`src/rtl/alsu_pipe.sv`:
```
// Handshaked ALSU: one registered operation per transfer, single-cycle execute,
// iterative signed shift-add multiply. Optional error counter: ALSU_PIPE_ERR_CNT_EN.
module alsu_pipe #(
    parameter int WIDTH          = 3,
    parameter     INPUT_PRIORITY = "A",
    parameter int LED_W          = 16
) (
    input  logic                 clk,
    input  logic                 rst,
    input  logic                 in_valid,
    output logic                 in_ready,
    input  logic [WIDTH-1:0]     A,
    input  logic [WIDTH-1:0]     B,
    input  logic                 cin,
    input  logic                 serial_in,
    input  logic                 direction,
    input  logic                 red_op_A,
    input  logic                 red_op_B,
    input  logic                 bypass_A,
    input  logic                 bypass_B,
    input  logic [2:0]           opcode,
    output logic [2*WIDTH-1:0]   out,
    output logic                 out_valid,
    output logic                 err,
    output logic [LED_W-1:0]     leds
`ifdef ALSU_PIPE_ERR_CNT_EN
    ,
    output logic [15:0]          err_cnt
`endif
);

    localparam int OW     = 2 * WIDTH;
    localparam int CW     = (WIDTH > 1) ? $clog2(WIDTH) : 1;
    localparam bit PRIO_B = (INPUT_PRIORITY == "B");

    typedef enum logic [1:0] {S_IDLE, S_EXEC, S_MUL} state_t;
    state_t state_reg, state_next;

    logic             xfer, capt_mul, mul_last, invalid;
    logic [WIDTH-1:0] a_reg, b_reg, red_sel;
    logic             cin_reg, sin_reg, dir_reg;
    logic             red_a_reg, red_b_reg, byp_a_reg, byp_b_reg;
    logic [2:0]       opc_reg;
    logic [CW-1:0]    cnt_reg;
    logic [OW-1:0]    a_ext, b_ext, byp_sel, term, acc_reg, acc_next;
    logic [OW-1:0]    exec_result, out_reg;
    logic             out_valid_reg, err_reg;
    logic [LED_W-1:0] leds_reg;

    // Only a plain, unbypassed multiply goes iterative; invalid or bypassed MULs finish in one cycle.
    assign capt_mul = (opcode == 3'd3) && !(red_op_A || red_op_B) && !bypass_A && !bypass_B;

    assign a_ext = {{WIDTH{a_reg[WIDTH-1]}}, a_reg};
    assign b_ext = {{WIDTH{b_reg[WIDTH-1]}}, b_reg};

    always_comb begin
        state_next = state_reg;
        in_ready   = (state_reg != S_MUL);
        xfer       = in_valid && in_ready;
        case (state_reg)
            S_IDLE, S_EXEC: state_next = xfer ? (capt_mul ? S_MUL : S_EXEC) : S_IDLE;
            S_MUL:          state_next = mul_last ? S_IDLE : S_MUL;
            default:        state_next = S_IDLE;
        endcase
    end

    always_ff @(posedge clk or negedge rst) begin
        if (!rst) state_reg <= S_IDLE;
        else      state_reg <= state_next;
    end

    always_comb begin
        invalid = ((red_a_reg || red_b_reg) && (opc_reg[2:1] != 2'b00)) || (opc_reg[2:1] == 2'b11);
        red_sel = (red_a_reg && red_b_reg) ? (PRIO_B ? b_reg : a_reg) : (red_a_reg ? a_reg : b_reg);
        byp_sel = (byp_a_reg && byp_b_reg) ? (PRIO_B ? b_ext : a_ext) : (byp_a_reg ? a_ext : b_ext);
        exec_result = '0;
        if (invalid) begin
            exec_result = '0;
        end else if (byp_a_reg || byp_b_reg) begin
            exec_result = byp_sel;
        end else begin
            case (opc_reg)
                3'd0: exec_result = (red_a_reg || red_b_reg) ? {{(OW-1){1'b0}}, |red_sel} : (a_ext | b_ext);
                3'd1: exec_result = (red_a_reg || red_b_reg) ? {{(OW-1){1'b0}}, ^red_sel} : (a_ext ^ b_ext);
                3'd2: exec_result = a_ext + b_ext + {{(OW-1){1'b0}}, cin_reg};
                3'd4: exec_result = dir_reg ? {out_reg[OW-2:0], sin_reg} : {sin_reg, out_reg[OW-1:1]};
                3'd5: exec_result = dir_reg ? {out_reg[OW-2:0], out_reg[OW-1]} : {out_reg[0], out_reg[OW-1:1]};
                default: exec_result = '0;
            endcase
        end
        // The multiplier's sign bit carries negative weight, so the last partial product is subtracted.
        mul_last = (cnt_reg == CW'(WIDTH - 1));
        term     = b_reg[cnt_reg] ? (a_ext << cnt_reg) : '0;
        acc_next = mul_last ? (acc_reg - term) : (acc_reg + term);
    end

    always_ff @(posedge clk or negedge rst) begin
        if (!rst) begin
            a_reg         <= '0;
            b_reg         <= '0;
            cin_reg       <= 1'b0;
            sin_reg       <= 1'b0;
            dir_reg       <= 1'b0;
            red_a_reg     <= 1'b0;
            red_b_reg     <= 1'b0;
            byp_a_reg     <= 1'b0;
            byp_b_reg     <= 1'b0;
            opc_reg       <= '0;
            cnt_reg       <= '0;
            acc_reg       <= '0;
            out_reg       <= '0;
            out_valid_reg <= 1'b0;
            err_reg       <= 1'b0;
            leds_reg      <= '0;
        end else begin
            out_valid_reg <= 1'b0;
            err_reg       <= 1'b0;
            if (state_reg == S_EXEC) begin
                out_reg       <= exec_result;
                out_valid_reg <= 1'b1;
                err_reg       <= invalid;
                leds_reg      <= invalid ? ~leds_reg : '0;
            end
            if (state_reg == S_MUL) begin
                acc_reg <= acc_next;
                cnt_reg <= cnt_reg + CW'(1);
                if (mul_last) begin
                    cnt_reg       <= '0;
                    out_reg       <= acc_next;
                    out_valid_reg <= 1'b1;
                    leds_reg      <= '0;
                end
            end
            if (xfer) begin
                a_reg     <= A;
                b_reg     <= B;
                cin_reg   <= cin;
                sin_reg   <= serial_in;
                dir_reg   <= direction;
                red_a_reg <= red_op_A;
                red_b_reg <= red_op_B;
                byp_a_reg <= bypass_A;
                byp_b_reg <= bypass_B;
                opc_reg   <= opcode;
                cnt_reg   <= '0;
                acc_reg   <= '0;
            end
        end
    end

    assign out       = out_reg;
    assign out_valid = out_valid_reg;
    assign err       = err_reg;
    assign leds      = leds_reg;

`ifdef ALSU_PIPE_ERR_CNT_EN
    logic [15:0] err_cnt_reg;

    always_ff @(posedge clk or negedge rst) begin
        if (!rst)
            err_cnt_reg <= '0;
        else if ((state_reg == S_EXEC) && invalid && (err_cnt_reg != 16'hFFFF))
            err_cnt_reg <= err_cnt_reg + 16'd1;
    end

    assign err_cnt = err_cnt_reg;
`else
    // Error counter not built in this configuration.
`endif

endmodule

```
`config.mk`:
```
export PLATFORM = asap7
export DESIGN_NAME = alsu_pipe
export DESIGN_NICKNAME = d
export VERILOG_FILES = /design/src/rtl/alsu_pipe.sv
export SDC_FILE = /design/constraint.sdc
export NUM_CORES = 1
export LEC_CHECK = 0
export BUFFER_PORTS_ARGS = -buffer_cell BUFx2_ASAP7_75t_R
export CAP_MARGIN = 15
export CORE_ASPECT_RATIO = 0.9
export CORE_MARGIN = 1
export CORE_UTILIZATION = 55
export CORNER = TC
export CTS_CLUSTER_SIZE = 24
export DETAILED_ROUTE_END_ITERATION = 8
export GPL_ROUTABILITY_DRIVEN = 0
export PLACE_DENSITY = 0.78
export SLEW_MARGIN = 20
export SYNTH_ARGS = -nofsm -noshare
export SYNTH_HDL_FRONTEND = slang
export SYNTH_SLANG_ARGS = --single-unit
```
`constraint.sdc`:
```
# times in ps, capacitances in fF
create_clock -name clk -period 520 [get_ports clk]
set_input_delay 104 -clock clk [delete_from_list [all_inputs] [get_ports clk]]
set_output_delay 104 -clock clk [all_outputs]
set_load 2 [all_outputs]
```
==> summary.txt <==
Status: completed
Post-CTS Setup Bufs: 0
Vias per inst: 6.75
Synth-to-Final Area Change: 14.7%
Peak fanout along the critical path: 5
Sequential element share of the synthesized area: 0.425
Routed length per instance: 1.78 um
Max Cap Violations: 0
Fin crit share: 0.927
Total gr overflow: 0
Drt drc: 0
Grt M4 use: 0.0218
Slowest-stage cell, CP: DFFASRHQNx1
Number of distinct library cells after synthesis: 33
Critical Path, Cell by Cell: INVx1 > OA211x2 > NOR2x2 > INVx1 > AND3x1 > AND2x2 > FAx1 > INVx1 > FAx1 > AND2x2 > AO221x2 > AOI211x1 > OA211x2 > AO211x2
Highest-count cells in the layout ignoring fill and taps: INVx1 (55), DFFASRHQNx1 (50), TIEHIx1 (50)
Via Count: 3246
Setup crit end kind: register
Hold Path Class: in -> reg
Worst-path clk slew: 45 ps
# setup viols final: 0
Ys Warns: 1
Port buffer count: 43
Final wirelength: 854 um
Slew @ Worst Pin: 215 ps
Clk root buf: BUFx2
Synth Register Bits: 50
Hold Violations, Final: 0
Die Area: 121 um2
Tmin final: 482 ps
Synthesized instance count: 332
Ranking of synthesized cells by area: DFFASRHQNx1 (42%), AO21x1 (7.8%), OA211x2 (7.3%), NAND2x1 (5.5%), INVx1 (5.4%)
Pre-CTS setup slack: 49.7 ps
Pins over their slew limit: 0
Io pins: 44
CTS HTree Levels: 2
Post-Synthesis Cell Area: 44.6 um2
Initial DRC Count: 122
Cell taking the most area after synthesis: DFFASRHQNx1
Area of the core: 79.1 um2
Routed Antenna Nets: 0
TritonRoute pass-1 iters: 4
Maximum clock frequency: 2070 MHz
CTS Hold Bufs: 0
CTS max path bufs: 2
CP Class: reg -> reg
Startpoint types: register
Hold Slack: 57.1 ps
Layer with the highest usage: M2
Crit path top cell by count: INVx1
RSZ-0062 raised after global routing: false
Cell area power density: 6140 mW/mm2
Ant diodes: 0
Hpwl dp: 648 um
Clock skew: 5.91 ps
Fin Setup TNS: 0 ps
Max FFs per register: 16
Slew HR: 0.328
CTS resizes: 0
Chip height: 10.5 um
Area share of the largest cell type after synthesis: 0.425
First-pass GRT wire length: 1400 um
Sink Count: 50
TritonCTS clock tree: done
GR Util M2: 0.210
Rows: 31
Final worst slack: 37.7 ps
Share of layout cells above drive strength 1: 0.313
Syn avg cell area: 0.134 um2
Pwr Total: 0.314 mW
Worst VDD drop: 0.00203 V
Gr usage total: 0.0880
Initial Utilization: 0.564
WP data required: 563 ps
Commonest non-fill, non-tap cell in the layout: INVx1
Final nets: 444
Largest net degree at the start of global routing: 51
M3 Usage GRT: 0.177
Number of global-route vias before repair: 3005
Die Span X: 11.5 um
Insertion delay to the later sink of the worst-skew pair: 58 ps
CP arrival: 525 ps
Pleak: 32.6 nW
TritonCTS Buffers: 5
Crit path largest cell delay: 89 ps
-- stage by stage --
step | cells | utilization | instance area (um2)
floorplan | 381 | - | 46.8
global placement | 474 | 0.640 | 50.7
detailed placement | 474 | 0.640 | 50.7
CTS | 481 | 0.647 | 51.2
global route | 481 | 0.647 | 51.2
finish | 481 | 0.647 | 51.2
-- Yosys cell counts --
library cell / n
OR3x1: 13
NOR2x2: 1
AO21x1: 40
AND4x1: 3
AND4x2: 1
AND3x1: 15
AOI21x1: 1
DFFASRHQNx1: 50
MAJx2: 1
OR4x1: 2
TIEHIx1: 1
AO32x1: 4
AO221x2: 2
AND2x2: 22
NAND2x1: 28
AOI211x1: 1
OAI22x1: 1
BUFx2: 11
NAND2x2: 1
INVx2: 1
NOR2x1: 10
AO211x2: 1
XNOR2x2: 6
AO222x2: 2
OA211x2: 28
FAx1: 6
OR2x2: 3
OA21x2: 8
AO221x1: 4
BUFx6f: 3
BUFx3: 2
OAI21x1: 5
INVx1: 55
-- worst max-delay path, delay by kind of cell, from the launching register on --
family / cells / cell delay (ps)
buffers and inverters: 3 / 65
AOI/OAI and AO/OA: 5 / 155
adders and majority gates: 2 / 46
DFF: 1 / 89
and+or+nand+nor: 4 / 110
-- kinds of logic (layout without fill, tap and decap cells) --
logic type                 after synthesis  in the layout  synth area share
and+or+nand+nor                         99             99             0.199
AOI/OAI and AO/OA                       97             97             0.237
buffers and inverters                   72            110            0.0869
xor gates and xnor gates                 6              6            0.0216
adders and majority gates                7              7            0.0304
DFF                                     50             50             0.425
other                                    1             50          0.000980
-- power by group --
| group | total [mW] | internal (mW) | switching (mW) |
|---|---|---|---|
| Sequential | 0.139 | 0.116 | 0.0222 |
| Clock | 0.0486 | 0.0118 | 0.0367 |
| Combinational | 0.127 | 0.0668 | 0.0602 |
-- routing by layer --
layer / share of wire / wire, um / vias up
M3: 0.48 / 408 / 195
M1: - / - / 1228
M6: 0 / 0 / 0
M4: 0.10 / 88 / 27
M7: 0 / 0 / -
M2: 0.39 / 333 / 1796
M5: 0.027 / 23 / 0
-- layout make-up --
cell class | instances | area, um2
clock inverters | 2 | 0.175
flip-flops and latches | 50 | 19.0
multi-input cells | 209 | 21.8
inverters | 56 | 2.46
clock buffers | 5 | 0.365
tie cells | 50 | 2.19
repair buffers | 47 | 3.48
fillers | 449 | 27.9
well taps | 62 | 1.81
-- final timing paths --
check | from | end | slack (ps) | cells after the start
setup / recovery | b_reg[1] | out[5] | 38 | 14
max in group asynchronous | rst | leds[7] | 394 | 1
hold / removal | cin | cin_reg | 57 | 2
min in group asynchronous | rst | acc_reg[2] | 83 | 1
hold reg to reg | state_reg[1] | state_reg[0] | 77 | 1
setup reg to reg | b_reg[1] | out[5] | 38 | 14
Power figures use the tool's default switching activity.
